$ cat config.mk
export PLATFORM = ihp-sg13g2
export DESIGN_NAME = aes_xts_sector_sequencer
export DESIGN_NICKNAME = d
export VERILOG_FILES = /design/src/rtl/aes_xts_sector_sequencer.sv
export SDC_FILE = /design/constraint.sdc
export NUM_CORES = 1
export LEC_CHECK = 0
export BUFFER_PORTS_ARGS = -buffer_cell sg13g2_buf_2
export CAP_MARGIN = 20
export CORE_AREA = 20 20 135 138
export DETAILED_ROUTE_END_ITERATION = 10
export DIE_AREA = 0 0 155 158
export PLACE_DENSITY = 0.64
export SLEW_MARGIN = 5
export SYNTH_ARGS = -nofsm -noshare
export SYNTH_HDL_FRONTEND = slang
export SYNTH_SLANG_ARGS = --single-unit
$ cat constraint.sdc
create_clock -name inClk -period 5.04 [get_ports inClk]
set_clock_uncertainty 0.05 [all_clocks]
set_input_delay 1.008 -clock inClk [delete_from_list [all_inputs] [get_ports inClk]]
set_output_delay 1.008 -clock inClk [all_outputs]
set_load 0.03 [all_outputs]
$ cat src/rtl/aes_xts_sector_sequencer.sv
`default_nettype none
// ============================================================================
// Module   : aes_xts_sector_sequencer
// Purpose  : Steps one XTS sector through key load, tweak and per-block writes
//            to the AES-XTS block controller, flagging ciphertext stealing.
// Revision : 1.0 - initial release
// ============================================================================
module aes_xts_sector_sequencer #(
    parameter int LEN_W = 16
) (
    input  logic             inClk,
    input  logic             inResetN,
    input  logic             inStart,
    input  logic [LEN_W-1:0] inLength,
    input  logic             inAesMode,
    input  logic             inNewKey,
    input  logic             inAbort,
    input  logic             inDataValid,
    input  logic             inCoreBusy,
    input  logic             inCoreKeysReady,
    output logic             outDataReady,
    output logic             outCoreAesMode,
    output logic             outCoreKeyWr,
    output logic             outCoreTweakWr,
    output logic             outCoreDataWr,
    output logic             outCoreBlockNrWr,
    output logic [LEN_W-5:0] outCoreBlockNr,
    output logic             outCoreBlockBeforeLast,
    output logic             outCoreLastBlock,
    output logic             outBusy,
    output logic             outDone,
    output logic             outError
);

    localparam int IW = LEN_W - 4;
    localparam logic [IW:0] ONE = (IW+1)'(1);
    localparam logic [IW:0] TWO = (IW+1)'(2);

    typedef enum logic [2:0] {
        S_IDLE     = 3'd0,
        S_KEY      = 3'd1,
        S_KEY_WAIT = 3'd2,
        S_TWEAK    = 3'd3,
        S_ISSUE    = 3'd4,
        S_GUARD    = 3'd5,
        S_WAIT     = 3'd6,
        S_DONE     = 3'd7
    } state_e;

    state_e        state_q, state_d;
    logic [IW-1:0] idx_q, idx_d;
    logic [IW:0]   total_q, total_d;
    logic          steal_q, steal_d;
    logic          mode_q, mode_d;
    logic          err_q, err_d;

    logic          w_tail_nz;
    logic          w_short;
    logic [IW:0]   w_total;
    logic [IW:0]   w_idx_ext;
    logic          w_is_last;
    logic          w_is_bbl;
    logic          w_active;
    logic          w_issue;

    assign w_tail_nz = |inLength[3:0];
    assign w_short   = (inLength[LEN_W-1:4] == '0);
    assign w_total   = {1'b0, inLength[LEN_W-1:4]} + (IW+1)'(w_tail_nz);
    assign w_idx_ext = {1'b0, idx_q};
    assign w_is_last = (w_idx_ext == total_q - ONE);
    assign w_is_bbl  = (w_idx_ext == total_q - TWO);
    assign w_active  = (state_q == S_ISSUE) || (state_q == S_GUARD) || (state_q == S_WAIT);
    assign w_issue   = inDataValid & inCoreKeysReady & ~inCoreBusy;

    always_ff @(posedge inClk or negedge inResetN) begin
        if (!inResetN) begin
            state_q <= S_IDLE;
            idx_q   <= '0;
            total_q <= '0;
            steal_q <= 1'b0;
            mode_q  <= 1'b0;
            err_q   <= 1'b0;
        end else begin
            state_q <= state_d;
            idx_q   <= idx_d;
            total_q <= total_d;
            steal_q <= steal_d;
            mode_q  <= mode_d;
            err_q   <= err_d;
        end
    end

    always_comb begin
        state_d          = state_q;
        idx_d            = idx_q;
        total_d          = total_q;
        steal_d          = steal_q;
        mode_d           = mode_q;
        err_d            = 1'b0;
        outDataReady     = 1'b0;
        outCoreKeyWr     = 1'b0;
        outCoreTweakWr   = 1'b0;
        outCoreDataWr    = 1'b0;
        outCoreBlockNrWr = 1'b0;
        outDone          = 1'b0;

        case (state_q)
            S_IDLE: begin
                if (inStart) begin
                    if (w_short) begin
                        err_d = 1'b1;
                    end else begin
                        total_d = w_total;
                        steal_d = w_tail_nz;
                        mode_d  = inAesMode;
                        idx_d   = '0;
                        state_d = inNewKey ? S_KEY : S_TWEAK;
                    end
                end
            end
            S_KEY: begin
                outCoreKeyWr = 1'b1;
                state_d      = S_KEY_WAIT;
            end
            S_KEY_WAIT: begin
                if (inCoreKeysReady) state_d = S_TWEAK;
            end
            S_TWEAK: begin
                outCoreTweakWr = 1'b1;
                idx_d          = '0;
                state_d        = S_ISSUE;
            end
            S_ISSUE: begin
                if (w_issue) begin
                    outDataReady     = 1'b1;
                    outCoreDataWr    = 1'b1;
                    outCoreBlockNrWr = 1'b1;
                    state_d          = S_GUARD;
                end
            end
            // Core busy may not have risen yet, so this cycle never samples it.
            S_GUARD: state_d = S_WAIT;
            S_WAIT: begin
                if (!inCoreBusy) begin
                    if (w_is_last) begin
                        state_d = S_DONE;
                    end else begin
                        idx_d   = idx_q + 1'b1;
                        state_d = S_ISSUE;
                    end
                end
            end
            S_DONE: begin
                outDone = 1'b1;
                state_d = S_IDLE;
            end
            default: state_d = S_IDLE;
        endcase

        // Abort overrides everything, including a same-cycle issue handshake.
        if (inAbort && (state_q != S_IDLE)) begin
            state_d          = S_IDLE;
            idx_d            = idx_q;
            outDataReady     = 1'b0;
            outCoreKeyWr     = 1'b0;
            outCoreTweakWr   = 1'b0;
            outCoreDataWr    = 1'b0;
            outCoreBlockNrWr = 1'b0;
            outDone          = 1'b0;
        end
    end

    assign outCoreAesMode         = mode_q;
    assign outCoreBlockNr         = idx_q;
    assign outCoreBlockBeforeLast = w_active & steal_q & w_is_bbl;
    assign outCoreLastBlock       = w_active & steal_q & w_is_last;
    assign outBusy                = (state_q != S_IDLE);
    assign outError               = err_q;

endmodule
`default_nettype wire
==> summary.md, run 1 <==
| Metric | Value |
|---|---|
| Num CTS Buffers | `9` |
| Crit. path cell count | `8` |
| WP buf/inv | `2` |
| Nets | `417` |
| Max Slew Vio Count | `0` |
| CP Max Fanout | `8` |
| Mapped Area | `4505 um^2` |
| Reg clk slew, reported paths | `0.04 ns` |
| Top cell family by delay on the critical path | `simple AND/OR/NAND/NOR gates` |
| Final estimated routing congestion in global placement | `0.5301` |
| Final Hold Viols | `0` |
| Io pins | `48` |
| Pleak | `519.8 nW` |
| Drc violations | `0` |
| Tap cells | `0` |
| Core area | `13010 um^2` |
| Number of diodes | `0` |
| Clock Latency Late Sink | `0.23 ns` |
| Crit share post-route | `0.5845` |
| Post-synthesis sequential area ratio | `0.3371` |
| Initial antenna violation count | `0` |
| Final setup fails | `0` |
| Non-Filler Instances | `391` |
| Post-CTS setup buffer count | `0` |
| Hold WC Path Type | `register to register` |
| Largest net degree at the start of global routing | `9` |
| Post-DR vias/cell | `6.197` |
| Min cycle time layout | `2.946 ns` |
| H-tree Lvls | `3` |
| Pwr dens | `198.8 nW/um^2` |
| All-layer global routing usage | `0.05543` |
| Rel. slew slack | `0.7844` |
| Crit Path Class | `register to primary output` |
| Status | `finished, final reports clean` |
| Total grt overflow | `0` |
| Synth Net Count | `353` |
| Setup crit end kind | `primary output` |
| Synth unique cells | `35` |
| Max VDD drop | `0.001587 V` |
| Final core occ | `0.3859` |
| WL final | `9496 um` |
| Top-area cell type share of the netlist area | `0.3371` |
| Synth top area cells | `dfrbpq_1 (34%), o21ai_1 (10%), nand2_1 (5.0%)` |
| Synth warn | `1` |
| Worst endpoint required time | `3.98 ns` |
| Min Hold Slack | `0.2339 ns` |
| Fill cells | `836` |
| Vias in the first global route | `2423` |
| Worst setup SP type | `register` |
| Syn Inst Count | `328` |
| Fmax | `0.3394 GHz` |
| Global-route wire length before repair | `15190 um` |
| Antenna Violating Nets Remaining | `0` |
| Clk sinks | `31` |
| Max-fanout violation count | `0` |
| Worst Path Arrival | `1.89 ns` |
| Hold bufs inserted after CTS | `0` |
| Root buf cell | `buf_4` |
| Num rows | `30` |
| Metal4 wire len | `167 um` |
| DR top layer | `Metal5` |
| Die area | `24490 um^2` |
| Top-count cell post-synth | `o21ai_1` |
| Post-Syn Area per Cell | `13.74 um^2` |
| RSZ-0062 raised after global routing | `false` |
| DRT Metal2 WL | `5339 um` |
| Worst-Margin Slew | `0.5405 ns` |
| # Max-Cap Violations | `0` |
| Share of cells above drive strength 1 | `0.1586` |
| Post-synth top area cell | `dfrbpq_1` |
| Detailed Routing Iterations Pass 1 | `4` |
| CP Cell Sequence | `buf_1 > nor2_1 > nand4_1 > or3_1 > nand3_1 > nand4_1 > nor2_1 > buf_2` |
| Dpl hpwl | `7620 um` |
| TritonCTS clock tree | `done` |
| Via count | `2423` |
| WHS Path Cells | `2` |
| Placed cells | `381` |
| Metal3 WL | `3985 um` |
| Wire per inst | `24.29 um` |
| Port Buffers | `47` |
| Area Growth Syn to Fin | `11.44%` |
| Yosys reg bits | `31` |
| Setup tns final | `0 ns` |
| Post-CTS resize count | `0` |
| Die X-Extent | `155 um` |
| Crit-path max cell delay | `0.31 ns` |
| Initial DRC Count | `147` |
| Synth Flop Type | `dfrbpq_1` |
| Critical-path top delay cell | `nand4_1` |
| Synth top cells by count | `o21ai_1 (52), dfrbpq_1 (31), nand2_1 (31)` |
| Starting Density | `0.3463` |
| FF-to-FF path depth | `10` |
| Die Span Y | `158 um` |
| CTS max path bufs | `2` |
## power breakdown
part           switching [mW]  internal (mW)
sequential             0.0554          0.421
clock                  0.0598         0.0657
combinational           0.238          0.158
## sequential cells by signal (all words and copies together), names as in the netlist
signal	cells
outError	1
total_q	13
steal_q	1
outCoreAesMode	1
state_q	3
outCoreBlockNr	12
## final timing paths
kind,start,end,slack (ns)
setup / recovery,total_q[3],outCoreLastBlock,2.09
max in group asynchronous,inResetN,total_q[4],3.26
hold / removal,total_q[3],total_q[3],0.23
min in group asynchronous,inResetN,outCoreBlockNr[5],0.95
setup reg to reg,total_q[3],outCoreBlockNr[11],2.81
hold reg to reg,total_q[3],total_q[3],0.23
## routing by layer
layer   up-vias  global-route usage
Metal2     1079              0.1463
Metal4        2           0.0001938
Metal3       34             0.08369
Metal5        -                   0
Metal1     1308                   -
## tightest hold or removal path, cell delays in order, from the launching register on
cell      delay (ns)
dfrbpq_1        0.18
nand2_1         0.04
o21ai_1         0.04
## area by class of cell
class / count / area, um^2 / area share
timing repair buffer: 73 / 615.1 / 0.1225
sequential: 31 / 1519 / 0.3025
inverter: 12 / 65.32 / 0.01301
clock buffer: 9 / 130.6 / 0.02602
multi-input combinational: 265 / 2685 / 0.5349
clock inverter: 1 / 5.443 / 0.001084
## per-stage QoR
step | cell area [um^2] | power [mW] | worst slack (ns)
final | 5020 | 0.9979 | 2.094
after global routing | 5020 | 1.064 | 1.927
after CTS | 5020 | 0.9978 | 2.098
after detailed placement | 4884 | 0.8711 | 2.355
after global placement | 4884 | 0.8622 | 2.402
after floorplan | 4505 | 0.7917 | 2.124
## cell families (layout without fill, tap and decap cells)
group / Yosys count / after routing / synth area share
XOR/XNOR: 27 / 27 / 0.08699
AND/OR/NAND/NOR: 149 / 149 / 0.3105
buffers and inverters: 32 / 95 / 0.06686
multiplexers: 4 / 4 / 0.01611
AO/OA/AOI/OAI: 85 / 85 / 0.1824
flip-flops: 31 / 31 / 0.3371
## placed cells by master (no fill, tap or decap), drive strengths merged, types with 7 or more instances in the layout
| cell type | netlist | routed |
|---|---|---|
| nor3 | 10 | 10 |
| buf | 20 | 82 |
| nor4 | 12 | 12 |
| nor2 | 16 | 16 |
| nand2b | 15 | 15 |
| nand3b | 7 | 7 |
| a21o | 8 | 8 |
| inv | 12 | 13 |
| xor2 | 12 | 12 |
| and2 | 8 | 8 |
| dfrbpq | 31 | 31 |
| a21oi | 20 | 20 |
| nand3 | 18 | 18 |
| nand2 | 32 | 32 |
| o21ai | 52 | 52 |
| nand4 | 9 | 9 |
| xnor2 | 15 | 15 |
(Power assumes the default switching activity.)
==> inputs of run 2 (changes only) <==
PLACE_DENSITY = 0.66   (was 0.64)
clock period = 2.5 ns   (was 5.04 ns; I/O delays follow)
==> run 2 against run 1 <==
Hold slack improved by 0.037 ns; final area increased by 0.14%; first-iteration DRC count unchanged; non-clock buffer count increased by 1; wire length decreased by 0.19%; critical endpoint is now outCoreBlockBeforeLast; clock-buffer cell count unchanged; cell count increased by 0.26%; die area unchanged; sequential power increased by 100%; combinational power increased by 100%.
==> summary.md, run 2 (synthesized netlist as in run 1, its figures left out) <==
| Metric | Value |
|---|---|
| Max-fanout violation count | `0` |
| Pleak | `512.8 nW` |
| All-layer global routing usage | `0.05402` |
| Post-CTS resize count | `0` |
| Pwr dens | `398.3 nW/um^2` |
| Final setup fails | `0` |
| Max VDD drop | `0.003776 V` |
| Placed cell areas | `4892 um^2` |
| Worst-Margin Slew | `0.3886 ns` |
| Top reg by flops | `total_q` |
| Die area | `24490 um^2` |
| Crit share post-route | `0.8642` |
| Setup tns final | `0 ns` |
| Starting Density | `0.3463` |
| Worst R2R End | `outCoreBlockNr[11]` |
| Io pins | `48` |
| Drc violations | `0` |
| Hold Crit Start | `outCoreAesMode` |
| Nets | `418` |
| H-tree Lvls | `3` |
| Rel. slew slack | `0.8450` |
| CP Max Fanout | `7` |
| CTS max path bufs | `2` |
| Worst R2R Setup Slack | `0.48 ns` |
| Worst Hold Path EP | `outCoreAesMode` |
| Area Growth Syn to Fin | `11.60%` |
| Num CTS Buffers | `9` |
| Fmax | `0.4628 GHz` |
| FF-to-FF path depth | `9` |
| Final instance area | `5028 um^2` |
| Final estimated routing congestion in global placement | `0.5155` |
| Share of cells above drive strength 1 | `0.1582` |
| Status | `finished, final reports clean` |
| Worst Path Arrival | `1.61 ns` |
| # Max-Cap Violations | `0` |
| Root buf cell | `buf_4` |
| Min cycle time layout | `2.161 ns` |
| Via count | `2448` |
| Hold bufs inserted after CTS | `0` |
| Antenna Violating Nets Remaining | `0` |
| Wire per inst | `24.18 um` |
| Clock Latency Late Sink | `0.22 ns` |
| Min Hold Slack | `0.2710 ns` |
| FF-to-FF Start | `total_q[4]` |
| Vias in the first global route | `2434` |
| Worst endpoint required time | `1.95 ns` |
| Total grt overflow | `0` |
| WL final | `9478 um` |
| Global-route wire length before repair | `14920 um` |
| Post-DR vias/cell | `6.245` |
| Detailed Routing Iterations Pass 1 | `4` |
| Die Span Y | `158 um` |
| Tap cells | `0` |
| Setup crit end kind | `primary output` |
| Number of diodes | `0` |
| RSZ-0062 raised after global routing | `false` |
| Reg clk slew, reported paths | `0.04 ns` |
| Worst setup SP type | `register` |
| Die X-Extent | `155 um` |
| Commonest non-fill, non-tap cell in the layout | `o21ai_1` |
| Max Slew Vio Count | `0` |
| Core area | `13010 um^2` |
| Final core occ | `0.3865` |
| Initial antenna violation count | `0` |
| Largest net degree at the start of global routing | `9` |
| Most frequent cells in the layout | `o21ai_1 (52), buf_2 (47), nand2_1 (31), dfrbpq_1 (31), buf_1 (27)` |
| TritonCTS clock tree | `done` |
| Final Hold Viols | `0` |
| WHS Path Cells | `1` |
| Initial DRC Count | `147` |
| Crit Path Class | `register to primary output` |
| Max FFs per register | `13` |
| Post-CTS setup buffer count | `0` |
| Dpl hpwl | `7620 um` |
| Num rows | `30` |
| Hold WC Path Type | `register to register` |
| Clk sinks | `31` |
| Port Buffers | `47` |
run 2: cell type report:
| cell class | instances | area [um^2] |
|---|---|---|
| Clock inverter | 1 | 5.443 |
| Multi-Input combinational cell | 265 | 2685 |
| Sequential cell | 31 | 1519 |
| Fill cell | 871 | 7982 |
| Timing Repair Buffer | 74 | 622.3 |
| Clock buffer | 9 | 130.6 |
| Inverter | 12 | 65.32 |
run 2: power breakdown:
group | switching [mW] | internal (mW) | total, mW
Combinational | 0.474 | 0.318 | 0.792
Sequential | 0.115 | 0.848 | 0.964
Clock | 0.113 | 0.132 | 0.246
run 2: critical path, cell delays in order, from the launching register on:
cell and delay (ns):
dfrbpq_1 0.24, nor4_1 0.34, and2_1 0.21, xor2_1 0.11
a21oi_1 0.08, o21ai_1 0.10, and4_1 0.18, buf_2 0.12
run 2: metal layers:
| layer | wire [um] | GRT usage | vias up |
|---|---|---|---|
| Metal2 | 5082 | 0.1395 | 1092 |
| Metal1 | - | - | 1305 |
| Metal4 | 372 | 0.001163 | 0 |
| Metal5 | 0 | 0 | - |
| Metal3 | 4023 | 0.08312 | 51 |
run 2: worst max-delay path by stage:
stage,start,to,slack (ns),cells past startpoint
global placement,inLength[0],total_q[11],0.54,9
detailed placement,total_q[4],outCoreBlockNr[11],0.48,9
finish,total_q[4],outCoreBlockBeforeLast,0.34,7
global route,total_q[4],outCoreBlockBeforeLast,0.17,7
CTS,total_q[4],outCoreBlockBeforeLast,0.31,7
floorplan,total_q[5],outCoreLastBlock,0.55,7
run 2: through the flow:
stage               power, mW  worst slack [ns]  std cells
detailed placement      1.757            0.4837        382
finish                  2.002            0.3395        392
CTS                     2.009            0.3124        392
floorplan               1.596            0.5526        328
global placement        1.745            0.5448        382
global route            2.133            0.1740        392
==> inputs of run 3 (changes only) <==
CORE_AREA = 20 20 144 147   (was 20 20 135 138)
DIE_AREA = 0 0 164 167   (was 0 0 155 158)
PLACE_DENSITY = 0.6   (was 0.66)
==> run 3 against run 2 <==
Non-clock buffer count increased by 2; wire length increased by 5.2%; combinational power increased by 2%; sequential power about the same; clock power increased by 5%; largest cell class unchanged; setup slack got worse by 0.10 ns; highest routed layer unchanged; critical path type unchanged; final area increased by 0.29%; first-iteration DRC count decreased by 30%; flip-flop and latch count unchanged.
==> summary.md, run 3 (synthesized netlist as in run 1, its figures left out) <==
| Metric | Value |
|---|---|
| Die area | `27390 um^2` |
| WL final | `9967 um` |
| Antenna Violating Nets Remaining | `0` |
| Rel. slew slack | `0.8541` |
| Setup tns final | `0 ns` |
| Max Slew Vio Count | `0` |
| Post-CTS resize count | `0` |
| Tap cells | `0` |
| Final Hold Viols | `0` |
| Storage cell area | `1519 um^2` |
| Num CTS Buffers | `9` |
| Worst setup SP type | `register` |
| Min cycle time layout | `2.264 ns` |
| Number of diodes | `0` |
| Worst endpoint required time | `1.95 ns` |
| Vias in the first global route | `2620` |
| Port Buffers | `47` |
| Multi-input logic area | `2685 um^2` |
| Metal2 Resource Use GR | `0.1205` |
| Hold bufs inserted after CTS | `0` |
| Fill cells | `1037` |
| FF-to-FF Start | `total_q[4]` |
| Top reg by flops | `total_q` |
| Worst Hold Path EP | `total_q[12]` |
| Max VDD drop | `0.002962 V` |
| Min Hold Slack | `0.2667 ns` |
| Setup crit end kind | `primary output` |
| Pleak | `630.5 nW` |
| Max-fanout violation count | `0` |
| Hold Crit Start | `total_q[12]` |
| Die X-Extent | `164 um` |
| CTS max path bufs | `2` |
| Total grt overflow | `0` |
| Pwr dens | `402.8 nW/um^2` |
| Starting Density | `0.3008` |
| Commonest non-fill, non-tap cell in the layout | `o21ai_1` |
| Worst R2R Setup Slack | `0.46 ns` |
| Largest net degree at the start of global routing | `9` |
| Initial DRC Count | `103` |
| Status | `finished, final reports clean` |
| Max FFs per register | `13` |
| Final setup fails | `0` |
| Share of cells above drive strength 1 | `0.1574` |
| Initial antenna violation count | `0` |
| Final estimated routing congestion in global placement | `0.5312` |
| Final instance area | `5042 um^2` |
| Worst-Margin Slew | `0.3658 ns` |
| Via count | `2493` |
| Dpl hpwl | `8016 um` |
| Area Growth Syn to Fin | `11.92%` |
| Detailed Routing Iterations Pass 1 | `4` |
| Nets | `420` |
| Reg clk slew, reported paths | `0.04 ns` |
| Final Worst Setup Slack | `0.2364 ns` |
| All-layer global routing usage | `0.05029` |
| Post-CTS setup buffer count | `0` |
| Global-route wire length before repair | `15880 um` |
| Io pins | `48` |
| Overall power | `2.031 mW` |
| Post-DR vias/cell | `6.327` |
| Clk sinks | `31` |
| Die Span Y | `167 um` |
| Worst Path Arrival | `1.71 ns` |
| Clock Latency Late Sink | `0.23 ns` |
| Core area | `14980 um^2` |
| Worst R2R End | `outCoreBlockNr[1]` |
| Hold WC Path Type | `register to register` |
| Most frequent cells in the layout | `o21ai_1 (52), buf_2 (47), nand2_1 (31), dfrbpq_1 (31), buf_1 (29)` |
| Root buf cell | `buf_4` |
| Wire per inst | `25.30 um` |
| CP Max Fanout | `7` |
| Placed cell areas | `4906 um^2` |
| Fmax | `0.4418 GHz` |
| Drc violations | `0` |
| TritonCTS clock tree | `done` |
| Metal3 global-route usage | `0.08409` |
| Setup WS pre-CTS | `0.4350 ns` |
| Crit share post-route | `0.9054` |
| # Max-Cap Violations | `0` |
| RSZ-0062 raised after global routing | `false` |
| FF-to-FF path depth | `9` |
| H-tree Lvls | `3` |
| Num rows | `32` |
| WHS Path Cells | `2` |
| Crit Path Class | `register to primary output` |
| GR Util Metal4 | `0` |
| Busiest grt layer | `Metal2` |
-- run 3: cell count changes in the layout (fill, tap and decap cells not counted) --
cell	previous run	this run
buf_1	27	29
-- run 3: how the worst max path moves through the flow --
stage	end	depth (start not counted)	slack [ns]	start
floorplan	outCoreLastBlock	7	0.55	total_q[5]
finish	outCoreLastBlock	7	0.24	total_q[4]
CTS	outCoreLastBlock	7	0.24	total_q[4]
global route	outCoreLastBlock	7	0.08	total_q[4]
global placement	total_q[4]	10	0.43	inLength[5]
detailed placement	total_q[4]	10	0.43	inLength[5]
-- run 3: layer usage --
metal / vias to the layer above / wire [um]
Metal1: 1314 / -
Metal2: 1139 / 5315
Metal3: 40 / 4435
Metal4: 0 / 216
Metal5: - / 0
-- run 3: layout make-up --
cell class / instances / share of cell area
inverter: 12 / 0.01295
timing repair buffer: 76 / 0.1263
multi-input combinational: 265 / 0.5326
clock buffer: 9 / 0.02591
clock inverter: 1 / 0.001080
sequential: 31 / 0.3012
-- run 3: through the flow --
stage | instances | utilization
after global routing | 394 | 0.3366
final | 394 | 0.3366
after floorplan | 328 | -
after global placement | 384 | 0.3275
after CTS | 394 | 0.3366
after detailed placement | 384 | 0.3275
-- run 3: worst max-delay path, stage by stage, from the launching register on --
cell,delay (ns)
dfrbpq_1,0.24
nor2_1,0.25
nand4_1,0.28
or3_1,0.20
nand3_1,0.05
nand4_1,0.22
nor2_1,0.11
buf_2,0.13
-- run 3: power breakdown --
group	switching [mW]	internal, mW
combinational	0.491	0.320
clock	0.125	0.133
sequential	0.115	0.848
